==> config.mk <==
export PLATFORM = ihp-sg13g2
export DESIGN_NAME = cla_pipe_adder_flat
export DESIGN_NICKNAME = d
export VERILOG_FILES = /design/src/rtl/cla_pkg.sv /design/src/rtl/cla_pipe_adder_if.sv /design/src/rtl/cla_group.sv /design/src/rtl/cla_pipe_adder.sv /design/src/flat_wrapper.sv
export SDC_FILE = /design/constraint.sdc
export NUM_CORES = 1
export LEC_CHECK = 0
export ABC_AREA = 1
export BUFFER_PORTS_ARGS = -buffer_cell sg13g2_buf_2
export CAP_MARGIN = 20
export CELL_PAD_IN_SITES_DETAIL_PLACEMENT = 1
export CELL_PAD_IN_SITES_GLOBAL_PLACEMENT = 2
export CORE_ASPECT_RATIO = 0.7
export CORE_MARGIN = 25
export CORE_UTILIZATION = 43
export CTS_CLUSTER_DIAMETER = 30
export DETAILED_ROUTE_END_ITERATION = 10
export PLACE_DENSITY = 0.95
export SYNTH_ARGS = -nofsm -noshare
export SYNTH_HDL_FRONTEND = slang
export SYNTH_SLANG_ARGS = --single-unit
==> constraint.sdc <==
create_clock -name clk -period 7.89 [get_ports clk]
set_input_delay 1.578 -clock clk [delete_from_list [all_inputs] [get_ports clk]]
set_output_delay 1.578 -clock clk [all_outputs]
set_load 0.02 [all_outputs]
==> src/rtl/cla_pkg.sv <==
// Shared opcode encoding and limits for the pipelined carry-lookahead adder.
package cla_pkg;

    typedef enum logic [1:0] {
        ADD = 2'd0,
        SUB = 2'd1,
        ADC = 2'd2,
        SBC = 2'd3
    } op_e;

    localparam int GROUP_MAX = 16;

endpackage

==> src/rtl/cla_pipe_adder_if.sv <==
// Operand/result handshake bundle; master drives operands and out_ready.
interface cla_pipe_adder_if
    import cla_pkg::*;
#(
    parameter int WIDTH = 32
) ();

    logic             in_valid;
    logic             in_ready;
    logic [WIDTH-1:0] in_a;
    logic [WIDTH-1:0] in_b;
    op_e              in_op;
    logic             in_cin;
    logic             out_valid;
    logic             out_ready;
    logic [WIDTH-1:0] out_sum;
    logic             out_cout;
    logic             out_ovf;
    logic             out_zero;

    modport master (
        output in_valid, in_a, in_b, in_op, in_cin, out_ready,
        input  in_ready, out_valid, out_sum, out_cout, out_ovf, out_zero
    );

    modport slave (
        input  in_valid, in_a, in_b, in_op, in_cin, out_ready,
        output in_ready, out_valid, out_sum, out_cout, out_ovf, out_zero
    );

endinterface

==> src/rtl/cla_group.sv <==
// One GROUP-bit carry-lookahead block: every carry is a flat sum of
// generate/propagate products from the group carry-in, no ripple chain.
module cla_group #(
    parameter int GROUP = 8
) (
    input  logic [GROUP-1:0] i_a,
    input  logic [GROUP-1:0] i_b,
    input  logic             i_cin,
    output logic [GROUP-1:0] o_sum,
    output logic             o_cout,
    output logic             o_cmsb
);

    logic [GROUP-1:0] w_g;
    logic [GROUP-1:0] w_p;
    logic [GROUP:0]   w_c;

    // Mask with bits [lo, hi) set; bits outside are forced to 1 before the AND-reduce.
    function automatic logic [GROUP-1:0] span(input int lo, input int hi);
        logic [GROUP-1:0] m;
        m = '0;
        for (int b = 0; b < GROUP; b++) m[b] = (b >= lo) && (b < hi);
        return m;
    endfunction

    assign w_g = i_a & i_b;
    assign w_p = i_a ^ i_b;

    always_comb begin
        w_c    = '0;
        w_c[0] = i_cin;
        for (int i = 0; i < GROUP; i++) begin
            w_c[i+1] = i_cin & (&(w_p | ~span(0, i + 1)));
            for (int j = 0; j <= i; j++)
                w_c[i+1] = w_c[i+1] | (w_g[j] & (&(w_p | ~span(j + 1, i + 1))));
        end
    end

    assign o_sum  = w_p ^ w_c[GROUP-1:0];
    assign o_cout = w_c[GROUP];
    assign o_cmsb = w_c[GROUP-1];

endmodule

==> src/rtl/cla_pipe_adder.sv <==
// Pipelined adder/subtractor: one lookahead group per stage, a single global
// advance enable, results in order with full backpressure.
module cla_pipe_adder
    import cla_pkg::*;
#(
    parameter int WIDTH = 32,
    parameter int GROUP = 8
) (
    input  logic             clk,
    input  logic             rst,
    cla_pipe_adder_if.slave  bus
);

    localparam int NSTAGE = WIDTH / GROUP;

    if (GROUP < 1 || GROUP > GROUP_MAX || (WIDTH % GROUP) != 0) begin : g_param_chk
        $error("cla_pipe_adder: need 1 <= GROUP <= GROUP_MAX and WIDTH a multiple of GROUP");
    end

    logic             w_adv;
    logic [WIDTH-1:0] w_b_eff;
    logic             w_cin0;

    always_comb begin
        w_b_eff = bus.in_b;
        w_cin0  = 1'b0;
        case (bus.in_op)
            ADD: w_cin0 = 1'b0;
            SUB: begin w_b_eff = ~bus.in_b; w_cin0 = 1'b1;       end
            ADC: w_cin0 = bus.in_cin;
            SBC: begin w_b_eff = ~bus.in_b; w_cin0 = bus.in_cin; end
            default: w_cin0 = 1'b0;
        endcase
    end

    for (genvar k = 0; k < NSTAGE; k++) begin : g_stg
        localparam int LO = k * GROUP;
        localparam int HI = LO + GROUP;

        // Operand bits not yet summed ride along with the partial sum.
        logic [WIDTH-1:LO] w_a_rem;
        logic [WIDTH-1:LO] w_b_rem;
        logic [HI-1:0]     w_sum_nxt;
        logic [GROUP-1:0]  w_gsum;
        logic              w_cin;
        logic              w_vin;
        logic              w_cout;
        logic [HI-1:0]     r_sum;
        logic              r_vld;
        logic              r_cout;

        if (k == 0) begin : g_src
            assign w_a_rem   = bus.in_a;
            assign w_b_rem   = w_b_eff;
            assign w_cin     = w_cin0;
            assign w_vin     = bus.in_valid;
            assign w_sum_nxt = w_gsum;
        end else begin : g_src
            assign w_a_rem   = g_stg[k-1].g_fwd.r_a;
            assign w_b_rem   = g_stg[k-1].g_fwd.r_b;
            assign w_cin     = g_stg[k-1].r_cout;
            assign w_vin     = g_stg[k-1].r_vld;
            assign w_sum_nxt = {w_gsum, g_stg[k-1].r_sum};
        end

        if (k < NSTAGE - 1) begin : g_fwd
            logic [WIDTH-1:HI] r_a;
            logic [WIDTH-1:HI] r_b;
            logic              w_cmsb_unused;

            cla_group #(.GROUP(GROUP)) u_grp (
                .i_a    (w_a_rem[LO +: GROUP]),
                .i_b    (w_b_rem[LO +: GROUP]),
                .i_cin  (w_cin),
                .o_sum  (w_gsum),
                .o_cout (w_cout),
                .o_cmsb (w_cmsb_unused)
            );

            always_ff @(posedge clk or posedge rst) begin
                if (rst) begin
                    r_a <= '0;
                    r_b <= '0;
                end else if (w_adv) begin
                    r_a <= w_a_rem[WIDTH-1:HI];
                    r_b <= w_b_rem[WIDTH-1:HI];
                end
            end
        end else begin : g_last
            logic w_cmsb;
            logic r_ovf;
            logic r_zero;

            cla_group #(.GROUP(GROUP)) u_grp (
                .i_a    (w_a_rem[LO +: GROUP]),
                .i_b    (w_b_rem[LO +: GROUP]),
                .i_cin  (w_cin),
                .o_sum  (w_gsum),
                .o_cout (w_cout),
                .o_cmsb (w_cmsb)
            );

            // Flags are registered alongside the sum so every output comes from a flop.
            always_ff @(posedge clk or posedge rst) begin
                if (rst) begin
                    r_ovf  <= 1'b0;
                    r_zero <= 1'b0;
                end else if (w_adv) begin
                    r_ovf  <= w_cmsb ^ w_cout;
                    r_zero <= ~|w_sum_nxt;
                end
            end
        end

        always_ff @(posedge clk or posedge rst) begin
            if (rst) begin
                r_vld  <= 1'b0;
                r_cout <= 1'b0;
                r_sum  <= '0;
            end else if (w_adv) begin
                r_vld  <= w_vin;
                r_cout <= w_cout;
                r_sum  <= w_sum_nxt;
            end
        end
    end

    assign w_adv         = !g_stg[NSTAGE-1].r_vld || bus.out_ready;
    assign bus.in_ready  = w_adv;
    assign bus.out_valid = g_stg[NSTAGE-1].r_vld;
    assign bus.out_sum   = g_stg[NSTAGE-1].r_sum;
    assign bus.out_cout  = g_stg[NSTAGE-1].r_cout;
    assign bus.out_ovf   = g_stg[NSTAGE-1].g_last.r_ovf;
    assign bus.out_zero  = g_stg[NSTAGE-1].g_last.r_zero;

endmodule

==> src/flat_wrapper.sv <==
// flat-port wrapper written by rule: the top's interface ports become plain ports
module cla_pipe_adder_flat import cla_pkg::*;
#(
    parameter int WIDTH = 32,
    parameter int GROUP = 8
)
  (clk, rst, bus_in_valid, bus_in_a, bus_in_b, bus_in_op, bus_in_cin, bus_out_ready, bus_in_ready, bus_out_valid, bus_out_sum, bus_out_cout, bus_out_ovf, bus_out_zero);
  cla_pipe_adder_if #(.WIDTH(WIDTH)) bus_i ();
  input  logic clk;
  input  logic rst;
  input wire logic [$bits(bus_i.in_valid)-1:0] bus_in_valid;
  input wire logic [$bits(bus_i.in_a)-1:0] bus_in_a;
  input wire logic [$bits(bus_i.in_b)-1:0] bus_in_b;
  input wire logic [$bits(bus_i.in_op)-1:0] bus_in_op;
  input wire logic [$bits(bus_i.in_cin)-1:0] bus_in_cin;
  input wire logic [$bits(bus_i.out_ready)-1:0] bus_out_ready;
  output wire logic [$bits(bus_i.in_ready)-1:0] bus_in_ready;
  output wire logic [$bits(bus_i.out_valid)-1:0] bus_out_valid;
  output wire logic [$bits(bus_i.out_sum)-1:0] bus_out_sum;
  output wire logic [$bits(bus_i.out_cout)-1:0] bus_out_cout;
  output wire logic [$bits(bus_i.out_ovf)-1:0] bus_out_ovf;
  output wire logic [$bits(bus_i.out_zero)-1:0] bus_out_zero;
  assign bus_i.in_valid = bus_in_valid;
  assign bus_i.in_a = bus_in_a;
  assign bus_i.in_b = bus_in_b;
  assign bus_i.in_op = bus_in_op;
  assign bus_i.in_cin = bus_in_cin;
  assign bus_i.out_ready = bus_out_ready;
  assign bus_in_ready = bus_i.in_ready;
  assign bus_out_valid = bus_i.out_valid;
  assign bus_out_sum = bus_i.out_sum;
  assign bus_out_cout = bus_i.out_cout;
  assign bus_out_ovf = bus_i.out_ovf;
  assign bus_out_zero = bus_i.out_zero;
  cla_pipe_adder #(.WIDTH(WIDTH), .GROUP(GROUP)) u_core (.clk(clk), .rst(rst), .bus(bus_i));
endmodule
---- Yosys cells after proc, flatten, opt, wreduce, memory -nomap -nowiden ----
Index checks and enable logic that the tools add are counted.
storage, ports and cells
  register bits after elaboration ......... 186
  latch bits .............................. 0
  memory bits (writable) .................. 0
  memory bits (read-only) ................. 0
  input bits .............................. 71
  output and inout bits ................... 37
  logic and storage cells ................. 446
  memories ................................ 0
operators by class
  $add $sub $neg .......................... 0
  multipliers ............................. 0
  divide/modulo/power cells ............... 0
  $lt $le $gt $ge ......................... 0
  equality and inequality tests ........... 3
  shift-type cells ........................ 0
  mux-type cells .......................... 2
  bitwise logic cells ..................... 302
  reductions and logical operators ........ 119
operators by type and width
  kind                                                                   count
  1-bit bitwise AND                                                      144
  1-bit OR                                                               144
  4-bit AND reduction                                                    20
  5-bit AND reduction                                                    16
  3-bit AND reduction                                                    24
  6-bit AND reduction                                                    12
  8-bit XOR                                                              8
  2-bit AND reduction                                                    28
  7-bit AND reduction                                                    8
  8-bit bitwise AND                                                      4
  32-bit two-way mux                                                     1
  32-bit NOT                                                             1
  8-bit AND reduction                                                    4
  32-bit OR reduction                                                    1
  2-bit equality test, second input constant                             2
  2-bit OR reduction                                                     2
  1-bit case mux with 3 select lines                                     1
  2-bit by 1-bit equality test with 1-bit output, second input constant  1
  1-bit logical NOT                                                      2
  2-bit logical NOT                                                      1
  1-bit logical OR                                                       1
  1-bit XOR                                                              1

---- Longest topological paths before layout ----
Gate-level depths: netlist of run 1.
  depth after elaboration ................. 14
  gate-level depth with buffers ........... 16
  mapped depth without buffers ............ 15

---- Modules after synthesis ----
Synthesis of run 1 repeated with hierarchy kept, for this count alone.
second synthesis, totals
  cell total of the unflattened synthesis .. 911
  area, all modules ....................... 16416.7 um2
modules (own cells, without submodules)
  module          times used  cells an instance  area each (um2)  sequential area each (um2)
  cla_pipe_adder  1           655                14028.9          9111.9
  cla_group       4           64                 596.9            0.0

---- Least setup slack after synthesis of run 1 ----
OpenSTA, ideal clock, no wires.
  kind .................................... input -> output
  from .................................... in bus_out_ready
  to ...................................... out bus_in_ready
  arrival time ............................ 1996 ps
  required time ........................... 6312 ps
  slack ................................... 4316 ps
  cell stages on the path ................. 4
  path buffers ............................ 2
  cells stage by stage .................... nor2b_1 buf_2 inv_1 buf_1
between the ends
  word-level cells in the longest chain between the ends .. 1
ends and longest elaborated chain
  element           RTL line               source
  start, declared   flat_wrapper.sv:16     input wire logic [$bits(bus_i.out_ready)-1:0] bus_out_ready;
  1-bit logical OR  cla_pipe_adder.sv:128  assign w_adv = !g_stg[NSTAGE-1].r_vld || bus.out_ready;
  end, declared     flat_wrapper.sv:17     output wire logic [$bits(bus_i.in_ready)-1:0] bus_in_ready;
No other way between the ends.

---- Worst setup path in the final report of run 1 ----
  from .................................... in bus_out_ready
  to ...................................... reg u_core.g_stg[0].g_fwd.r_b[22] (netlist bit)
between the ends
  word-level cells in the longest chain between the ends .. 1
ends and longest elaborated chain
  element               RTL line               source
  1-bit logical OR      cla_pipe_adder.sv:128
  end signal, assigned  cla_pipe_adder.sv:86   r_b <= w_b_rem[WIDTH-1:HI];
  end, declared         cla_pipe_adder.sv:68   logic [WIDTH-1:HI] r_b;
No other way between the ends.
A chain may end at the register's enable or synchronous reset.

==> results by group, run 1 <==
Critical path
  – Critical Path Source Type: input port
  – CP Max Fanout: 8
  – Worst Setup End Kind: flop
  – Worst R2R Path Depth: 14
  – Crit path kind: in2reg
  – Crit path DAT: ~4 ns
  – Worst Path Required: roughly 8.1 ns

STA
  – Fin. max-slew vios: 0
  – Fmax: between 0.2 and 0.3 GHz
  – Max-fanout violation count: 1
  – RSZ-0062 raised after global routing: false
  – Worst-Margin Slew: a little under 0.3 ns
  – Final count of negative-setup-slack endpoints: 0
  – Slew margin rel.: 0.884
  – Final hold vios: 0
  – Tcrit/Tclk final: 0.476
  – WHS: roughly 0.29 ns
  – Setup WS post-layout: 4.14 ns
  – Min cycle time layout: between 3 and 4 ns
  – Setup TNS: 0 ns
  – Worst Skew: 0.00557 ns

Global route
  – First-pass GRT wire length: between 40000 and 50000 um
  – Largest net degree at the start of global routing: 17
  – Vias in the first global route: about 7000
  – Initial antenna violation count: 0
  – Grt ovf: 0
  – Tot GR Track Use: 0.0640

CTS
  – H-tree depth: 5
  – Clk slew on worst S/H paths: approximately 0.030 ns
  – Worst-Skew Late Latency: between 0.3 and 0.4 ns
  – CTS buffer count: 49
  – Max clock buf depth: 3
  – Root buffer cell: buf_8
  – # Post-CTS Setup Buffers: 0
  – Post-CTS Hold Fix Bufs: 0
  – Clock sinks: roughly 190
  – CTS tree: built
  – # resized after CTS: 0

Logic synthesis
  – Register bit count reported by yosys: roughly 190
  – Largest cells by area after synthesis: dfrbpq_1 58%, nand2_1 7.1%, mux2_1 6.6%
  – Netlist cell types: 29
  – Syn Area/Cell: between 15 and 20 um2
  – Top cell type's share of synthesized area: 0.583
  – Cells after Synth: about 880
  – Largest area contributor in the netlist: dfrbpq_1
  – Sequential element share of the synthesized area: 0.583
  – Post-Syn Nets: 955
  – Mapped cell area: 0.0156 mm2
  – Synth warn: 1
  – Ys flop type: dfrbpq_1

Power and ir drop
  – VDD IR max: roughly 5.4 mV
  – Power Dens Cells: about 200 mW/mm2
  – Leakage: about 1.1 uW

Routing
  – Post-route DRC: 0
  – Metal3 WL post-DR: between 10000 and 15000 um
  – DRT antenna net count: 0
  – WL/cell: between 20 and 30 um
  – Pre-antenna DRT Iters: 6
  – Final wirelength: about 28000 um
  – Routed wl Metal4: 116 um
  – Wl on Metal2: roughly 15000 um
  – Initial DRC count: 251
  – Mean number of vias per cell: ~5.7
  – Vias: roughly 6200

Place
  – Post-DP HPWL: ~22000 um
  – Post-Place Worst Slack: about 3.8 ns
  – Port Buffers: roughly 110
  – GPL Wtd Cong: roughly 0.51

Outcome
  – Violated checks: fanout limit
  – Status: finished, violations left

Floorplanning
  – Die width: roughly 280 um
  – Initial Util: 0.444
  – Total die area: about 0.058 mm2
  – Row Count: between 40 and 50
  – Die Y: 210 um
  – # IOs: approximately 110
  – Core Region: ~0.035 mm2
  – # Taps: 0

Min path
  – Hold path cells: 2
  – Hold WC Path Type: reg2reg

Finish
  – Layout cell share with drive strength beyond 1: 0.156
  – Area Growth Syn to Fin: 17.6%
  – Commonest non-fill, non-tap cells in the layout: 186 x dfrbpq_1, 152 x nand2_1, 107 x buf_2
  – Most common cell after layout, fill and taps aside: dfrbpq_1
  – Antenna cells: 0
  – Post-layout util: 0.522
  – Fillers: approximately 2300
  – Post-layout net count: ~1200

Job
  – Max-cap viol count: 0
==> cell type report <==
| cell class | instances | area, um2 | share of cell area |
|---|---|---|---|
| Inverter | 84 | 472 | 0.0256 |
| Sequential cell | 186 | 9110 | 0.495 |
| Clock buffer | 49 | 1500 | 0.0818 |
| Timing Repair Buffer | 187 | 1550 | 0.0843 |
| Multi-Input combinational cell | 576 | 5720 | 0.311 |
| Clock inverter | 6 | 32.7 | 0.00178 |
==> path summary, 6_finish.rpt <==
check / slack (ns) / startpoint / end
min reg2reg: 0.29 / u_core.g_stg[0].g_fwd.r_b[26] / u_core.g_stg[0].g_fwd.r_b[26]
max in group asynchronous: 4.91 / rst / u_core.g_stg[0].g_fwd.r_b[9]
max: 4.14 / bus_out_ready / u_core.g_stg[0].g_fwd.r_b[22]
max reg2reg: 5.19 / u_core.bus.out_valid / u_core.g_stg[0].g_fwd.r_b[22]
min: 0.29 / u_core.g_stg[0].g_fwd.r_b[26] / u_core.g_stg[0].g_fwd.r_b[26]
min in group asynchronous: 1.53 / rst / u_core.g_stg[2].g_fwd.r_a[26]
==> worst max-delay path: stages <==
cell     delay (ns)
buf_2          0.06
nor2b_1        0.12
buf_1          0.21
buf_1          0.25
buf_1          0.23
buf_1          0.22
buf_1          0.18
buf_1          0.16
buf_1          0.15
buf_1          0.18
buf_1          0.20
buf_1          0.16
buf_1          0.18
nand2_1        0.08
o21ai_1        0.04
==> kinds of logic (layout without fill, tap and decap cells) <==
logic type | count (synthesis) | count (layout) | share of synthesized area
and+or+nand+nor | 309 | 309 | 0.155
buffers and inverters | 122 | 326 | 0.0515
DFF | 186 | 186 | 0.583
muxes | 57 | 57 | 0.0661
AOI/OAI and AO/OA | 145 | 145 | 0.0850
xor gates and xnor gates | 65 | 65 | 0.0603
==> metal layers <==
metal,GRT usage,share of wire,up-vias
Metal1,-,-,3412
Metal2,0.151,0.54,2718
Metal3,0.109,0.46,24
Metal4,0,0.0042,0
Metal5,0,0,-
==> synth_stat cells, types with 4 or more instances <==
cell type,n
buf_1,34
mux2_1,57
nand2b_1,11
inv_1,82
xnor2_1,46
dfrbpq_1,186
xor2_1,19
nor2_1,90
nor4_1,5
nand3_1,25
nand2_2,9
o21ai_1,74
nand3b_1,4
a21oi_1,67
nand2_1,152
==> sequential cells by signal, summed over array words and instances (netlist names) <==
register / flops
u_core.g_stg.g_fwd.r_a: 48
u_core.g_stg.g_fwd.r_b: 48
u_core.g_stg.r_sum: 48
u_core.bus.out_sum: 32
u_core.g_stg.r_cout: 3
u_core.g_stg.r_vld: 3
u_core.bus.out_cout: 1
u_core.bus.out_ovf: 1
u_core.bus.out_valid: 1
u_core.bus.out_zero: 1
==> power by group <==
| group | switching, uW | internal (uW) |
|---|---|---|
| combinational | 483 | 381 |
| sequential | 149 | 1820 |
| clock | 287 | 603 |
| total | 919 | 2800 |
==> through the flow <==
| step | power (uW) | cells | cell area (um2) |
|---|---|---|---|
| global placement | 2820 | 1033 | 16900 |
| floorplan | 2580 | 884 | 15600 |
| finish | 3720 | 1088 | 18400 |
| CTS | 3760 | 1088 | 18400 |
| detailed placement | 2860 | 1033 | 16900 |
| global route | 3930 | 1088 | 18400 |
Note: power is estimated with default switching activity, not from simulation.
==> inputs of run 2 (changes only) <==
--- a/config.mk
+++ b/config.mk
@@ -12,10 +12,10 @@
 export CELL_PAD_IN_SITES_GLOBAL_PLACEMENT = 2
 export CORE_ASPECT_RATIO = 0.7
 export CORE_MARGIN = 25
-export CORE_UTILIZATION = 43
+export CORE_UTILIZATION = 36
 export CTS_CLUSTER_DIAMETER = 30
 export DETAILED_ROUTE_END_ITERATION = 10
-export PLACE_DENSITY = 0.95
+export PLACE_DENSITY = 0.89
 export SYNTH_ARGS = -nofsm -noshare
 export SYNTH_HDL_FRONTEND = slang
 export SYNTH_SLANG_ARGS = --single-unit
==> constraint.sdc (replaced) <==
create_clock -name clk -period 3.1 [get_ports clk]
set_input_delay 0.62 -clock clk [delete_from_list [all_inputs] [get_ports clk]]
set_output_delay 0.62 -clock clk [all_outputs]
set_load 0.02 [all_outputs]
==> run 2 against run 1 <==
Effect of this change: non-clock buffer count increased by 9; total power increased to 2.6 times the previous value; die area up 15%; largest cell class unchanged; global-route usage is 0.49 points lower; core utilization shrank 8.5 points; critical path type is now in2out; clock skew rose by 0.0021 ns; clock-buffer cell count unchanged; sequential cell count did not move; the run still ends with fanout limit unresolved; via count grew 2.6%; sequential power grew to 2.5 times the previous value; combinational power rose to 2.6 times the previous value.
==> results by group, run 2 (synthesis gave the netlist of run 1 again) <==
Routing
  – Metal3 WL post-DR: 13800 um
  – Vias: around 6300
  – Post-route DRC: 0
  – Final wirelength: between 20000 and 30000 um
  – Routed wl Metal4: 189 um
  – Initial DRC count: 235
  – Wl on Metal2: ~16000 um
  – Mean number of vias per cell: 5.76
  – WL/cell: roughly 27 um
  – Pre-antenna DRT Iters: 4
  – DRT antenna net count: 0

Floorplanning
  – Die width: 299 um
  – Row Count: 45
  – Initial Util: 0.370
  – Die Y: about 220 um
  – Total die area: 0.0671 mm2
  – # IOs: ~110
  – Core Region: between 0.04 and 0.05 mm2
  – # Taps: 0

Critical path
  – R2R setup slack: roughly 1.4 ns
  – Crit path DAT: roughly 1.4 ns
  – R2R Path End: u_core.bus.out_sum[15]
  – Crit Reg-Reg Startpoint: u_core.bus.out_valid
  – Crit path kind: in2out
  – CP Max Fanout: 7
  – Worst Path Required: between 2 and 2.5 ns
  – Critical Path Source Type: input port
  – Worst Setup End Kind: output pin
  – Worst R2R Path Depth: 8

CTS
  – Clock sinks: 186
  – CTS tree: built
  – # Post-CTS Setup Buffers: 0
  – Max clock buf depth: 3
  – Worst-Skew Late Latency: approximately 0.38 ns
  – Clk slew on worst S/H paths: ~0.030 ns
  – Post-CTS Hold Fix Bufs: 0
  – H-tree depth: 5
  – Root buffer cell: buf_8
  – # resized after CTS: 0
  – CTS buffer count: 49

STA
  – Slew margin rel.: 0.863
  – Fmax: 0.499 GHz
  – Fin. max-slew vios: 0
  – Final hold vios: 0
  – Max-fanout violation count: 1
  – Final count of negative-setup-slack endpoints: 0
  – Setup TNS: 0 ns
  – WHS: around 0.29 ns
  – Min cycle time layout: around 2.0 ns
  – Worst Skew: 0.00765 ns
  – Worst-Margin Slew: between 0.3 and 0.4 ns
  – RSZ-0062 raised after global routing: false
  – Tcrit/Tclk final: 0.647

Min path
  – Hold WC Path Type: reg2reg
  – Hold Path End: u_core.bus.out_sum[0]
  – HP Start: u_core.bus.out_sum[0]
  – Hold path cells: 2

Place
  – GPL Wtd Cong: 0.511
  – Post-DP HPWL: around 24000 um
  – Port Buffers: 107

Finish
  – Post-layout net count: approximately 1200
  – Largest regs: u_core.g_stg.g_fwd.r_a x48, u_core.g_stg.g_fwd.r_b x48, u_core.g_stg.r_sum x48
  – Antenna cells: 0
  – Area Growth Syn to Fin: 18.1%
  – Commonest non-fill, non-tap cells in the layout: 186 x dfrbpq_1, 152 x nand2_1, 109 x buf_2
  – Most common cell after layout, fill and taps aside: dfrbpq_1
  – Layout cell share with drive strength beyond 1: 0.158

Power and ir drop
  – Leakage: 1.51 uW
  – Power Dens Cells: 517 mW/mm2
  – VDD IR max: roughly 8.7 mV

Global route
  – Vias in the first global route: between 7000 and 8000
  – Initial antenna violation count: 0
  – Largest net degree at the start of global routing: 17
  – Tot GR Track Use: 0.0591
  – Grt ovf: 0
  – First-pass GRT wire length: 46800 um

Outcome
  – Status: finished, violations left
  – Violated checks: fanout limit

Job
  – Max-cap viol count: 0
run 2: cell count changes in the layout (fill, tap and decap cells not counted):
cell / previous run / this run
buf_1: 80 / 87
buf_2: 107 / 109
inv_1: 88 / 87
inv_2: 1 / 2
run 2: worst max path at each step:
stage / cells past startpoint / from / slack (ns) / endpoint
after floorplan: 1 / rst / 0.67 / u_core.bus.out_cout
after global placement: 9 / bus_out_ready / 1.02 / u_core.bus.out_sum[15]
after detailed placement: 9 / bus_out_ready / 0.92 / u_core.bus.out_sum[18]
after CTS: 4 / bus_out_ready / 1.04 / bus_in_ready
after global routing: 4 / bus_out_ready / 0.93 / bus_in_ready
final: 4 / bus_out_ready / 1.09 / bus_in_ready
run 2: stage by stage:
step	power, uW	utilization	setup WS, ns	instances	cell area, um2
after global routing	10100	0.437	0.926	1097	18500
after global placement	7230	0.400	1.02	1042	16900
final	9550	0.437	1.09	1097	18500
after floorplan	6550	-	0.668	884	15600
after CTS	9650	0.437	1.04	1097	18500
after detailed placement	7330	0.400	0.921	1042	16900
run 2: final cells by class:
cell class / count / area, um2
clock inverters: 6 / 32.7
inverters: 84 / 474
multi-input cells: 576 / 5720
flip-flops and latches: 186 / 9110
clock buffers: 49 / 1500
repair buffers: 196 / 1620
fillers: 2836 / 23800
run 2: routing by layer:
metal | up-vias | GRT usage | part of all wire
Metal4 | 2 | 0 | 0.0063
Metal3 | 29 | 0.101 | 0.46
Metal1 | 3431 | - | -
Metal5 | - | 0 | 0.000067
Metal2 | 2852 | 0.139 | 0.53
run 2: critical path, cell delays in order:
cell and delay [ns]:
buf_2 0.06, nor2b_1 0.27, inv_1 0.27, buf_2 0.17
run 2: power breakdown:
part | switching (uW) | internal (uW) | total (uW)
Sequential | 391 | 4630 | 5020
Clock | 751 | 1540 | 2290
Combinational | 1270 | 976 | 2250
==> inputs of run 3 (changes only) <==
==> constraint.sdc (replaced) <==
create_clock -name clk -period 1.61 [get_ports clk]
set_input_delay 0.322 -clock clk [delete_from_list [all_inputs] [get_ports clk]]
set_output_delay 0.322 -clock clk [all_outputs]
set_load 0.02 [all_outputs]
==> run 3 against run 2 <==
Effect of this change: the run still ends with fanout limit unresolved; clock power is 92% higher; first-iteration DRC count is 6.0% lower; non-clock buffer count is 23 higher; worst setup slack worse by 0.88 ns; core utilization is 0.68 points higher; largest power group unchanged.
==> results by group, run 3 (synthesis gave the netlist of run 1 again) <==
Outcome
  – Status: finished, violations left
  – Violated checks: fanout limit

Place
  – Placed cell areas: between 0.015 and 0.02 mm2
  – Port Buffers: between 100 and 150
  – Post-DP HPWL: around 23000 um
  – Post-Place Worst Slack: -0.0200 ns
  – GPL Wtd Cong: 0.516

Finish
  – Commonest non-fill, non-tap cells in the layout: 186 x dfrbpq_1, 152 x nand2_1, 120 x buf_2
  – Area Growth Syn to Fin: 19.9%
  – Largest regs: u_core.g_stg.g_fwd.r_a x48, u_core.g_stg.g_fwd.r_b x48, u_core.g_stg.r_sum x48
  – Antenna cells: 0
  – Fillers: 2838
  – Most common cell after layout, fill and taps aside: dfrbpq_1
  – Post-layout net count: 1187
  – Final instance area: between 0.015 and 0.02 mm2
  – Layout cell share with drive strength beyond 1: 0.172

CTS
  – Clock sinks: approximately 190
  – Root buffer cell: buf_8
  – CTS buffer count: 49
  – Worst-Skew Late Latency: roughly 0.37 ns
  – Post-CTS Hold Fix Bufs: 0
  – # Post-CTS Setup Buffers: 0
  – CTS tree: built
  – # resized after CTS: 1
  – Clk slew on worst S/H paths: around 0.03 ns
  – Max clock buf depth: 3
  – H-tree depth: 5

Power and ir drop
  – Total Power: 18400 uW
  – Power Dens Cells: roughly 980 mW/mm2
  – Int Pwr: roughly 14000 uW
  – Combinational share of power: 0.239
  – Sw frac: 0.250
  – VDD IR max: between 10 and 15 mV
  – Flop pwr share: 0.523
  – Leakage: roughly 1.5 uW
  – Clock power share: 0.238
  – P_sw: 4610 uW

Routing
  – Mean number of vias per cell: between 5 and 6
  – Metal3 WL post-DR: around 14000 um
  – DRT antenna net count: 0
  – Final wirelength: between 20000 and 30000 um
  – Routed wl Metal4: 139 um
  – Post-route DRC: 0
  – WL/cell: 26.5 um
  – Wl on Metal2: between 15000 and 20000 um
  – Pre-antenna DRT Iters: 4
  – Initial DRC count: 221
  – Vias: 6316
  – Uppermost layer routed: Metal4

Critical path
  – Crit Reg-Reg Startpoint: u_core.g_stg[2].r_sum[20]
  – Critical Path Start: u_core.g_stg[2].r_sum[20]
  – Crit-path max cell delay: around 0.23 ns
  – CP Cell Sequence: nor4_1 -> nand4_1 -> nor2_1 -> nand2_1 -> nor2_1 -> nand2_1 -> nor2_1 -> nand3_1 -> nor2_1 -> nand2_1 -> nand2_1
  – Critical Path Source Type: flop
  – Crit path DAT: 1.65 ns
  – CP Max Fanout: 3
  – Crit path kind: reg2reg
  – Worst Path Required: 1.87 ns
  – Worst Setup End Kind: flop
  – Slowest cell on crit path: nor4_1

Floorplanning
  – # Taps: 0
  – Die Y: between 200 and 250 um
  – Die width: 299 um
  – Row Count: 45
  – Total die area: ~0.067 mm2
  – # IOs: roughly 110
  – Core Region: approximately 0.042 mm2
  – Initial Util: 0.370

STA
  – RSZ-0062 raised after global routing: false
  – Max-fanout violation count: 1
  – Slew margin rel.: 0.866
  – Final hold vios: 0
  – Min cycle time layout: between 1 and 1.5 ns
  – Fin. max-slew vios: 0
  – Tcrit/Tclk final: 0.865
  – Setup WS post-layout: ~0.22 ns
  – Fmax: 0.718 GHz
  – Worst Skew: 0.00721 ns
  – Worst-Margin Slew: about 0.34 ns
  – Final count of negative-setup-slack endpoints: 0

Global route
  – Vias in the first global route: between 7000 and 8000
  – First-pass GRT wire length: 47500 um
  – Grt ovf: 0
  – Initial antenna violation count: 0
  – Tot GR Track Use: 0.0595
  – Largest net degree at the start of global routing: 17

Job
  – Max-cap viol count: 0

Min path
  – HP Start: bus_in_a[22]
  – Hold WC Path Type: in2reg
## run 3: changes by cell type in the layout (fill, tap and decap cells not counted)
cell / previous run / this run
buf_2: 109 / 120
buf_1: 87 / 92
buf_8: 33 / 37
buf_4: 0 / 3
inv_4: 0 / 2
inv_1: 87 / 86
inv_2: 2 / 1
nor2b_1: 3 / 2
nor2b_2: 0 / 1
## run 3: worst max-delay path: cells and delay by family (launching register included)
| kind | cells | cell delay, ns |
|---|---|---|
| simple gates | 11 | 1.10 |
| flops | 1 | 0.19 |
## run 3: path summary, 6_finish.rpt
check	end	slack [ns]	cells past startpoint
max	u_core.bus.out_zero	0.22	11
min	u_core.g_stg[0].g_fwd.r_a[22]	0.13	3
max reg2reg	u_core.bus.out_zero	0.22	11
min reg2reg	u_core.bus.out_sum[23]	0.29	2
max in group asynchronous	u_core.g_stg[0].g_fwd.r_a[15]	0.89	4
min in group asynchronous	u_core.g_stg[0].g_fwd.r_a[31]	0.30	3
## run 3: final cells by class
| class | count | area, um2 | area share |
|---|---|---|---|
| Clock buffer | 49 | 1500 | 0.0802 |
| Clock inverter | 6 | 32.7 | 0.00174 |
| Inverter | 84 | 483 | 0.0257 |
| Multi-Input combinational cell | 576 | 5730 | 0.305 |
| Sequential cell | 186 | 9110 | 0.486 |
| Timing Repair Buffer | 219 | 1890 | 0.101 |
## run 3: layer usage
| layer | global-route usage | up-vias |
|---|---|---|
| Metal2 | 0.142 | 2814 |
| Metal1 | - | 3480 |
| Metal5 | 0 | - |
| Metal4 | 0 | 0 |
| Metal3 | 0.100 | 22 |
## run 3: metrics by stage
step	TNS [ns]	hold slack, ns	utilization	cells
floorplan	0	0.266	-	884
global placement	0	0.279	0.406	1062
detailed placement	-0.0238	0.281	0.407	1065
CTS	0	0.103	0.443	1120
global route	0	0.101	0.443	1120
finish	0	0.130	0.443	1120
## run 3: power by group through the flow
stage	clock network [uW]	logic [uW]	registers (uW)
finish	4390	4400	9650
global route	4660	5000	9840
CTS	4450	4490	9700
detailed placement	0	4440	9730
global placement	0	4300	9670
floorplan	0	2890	9700
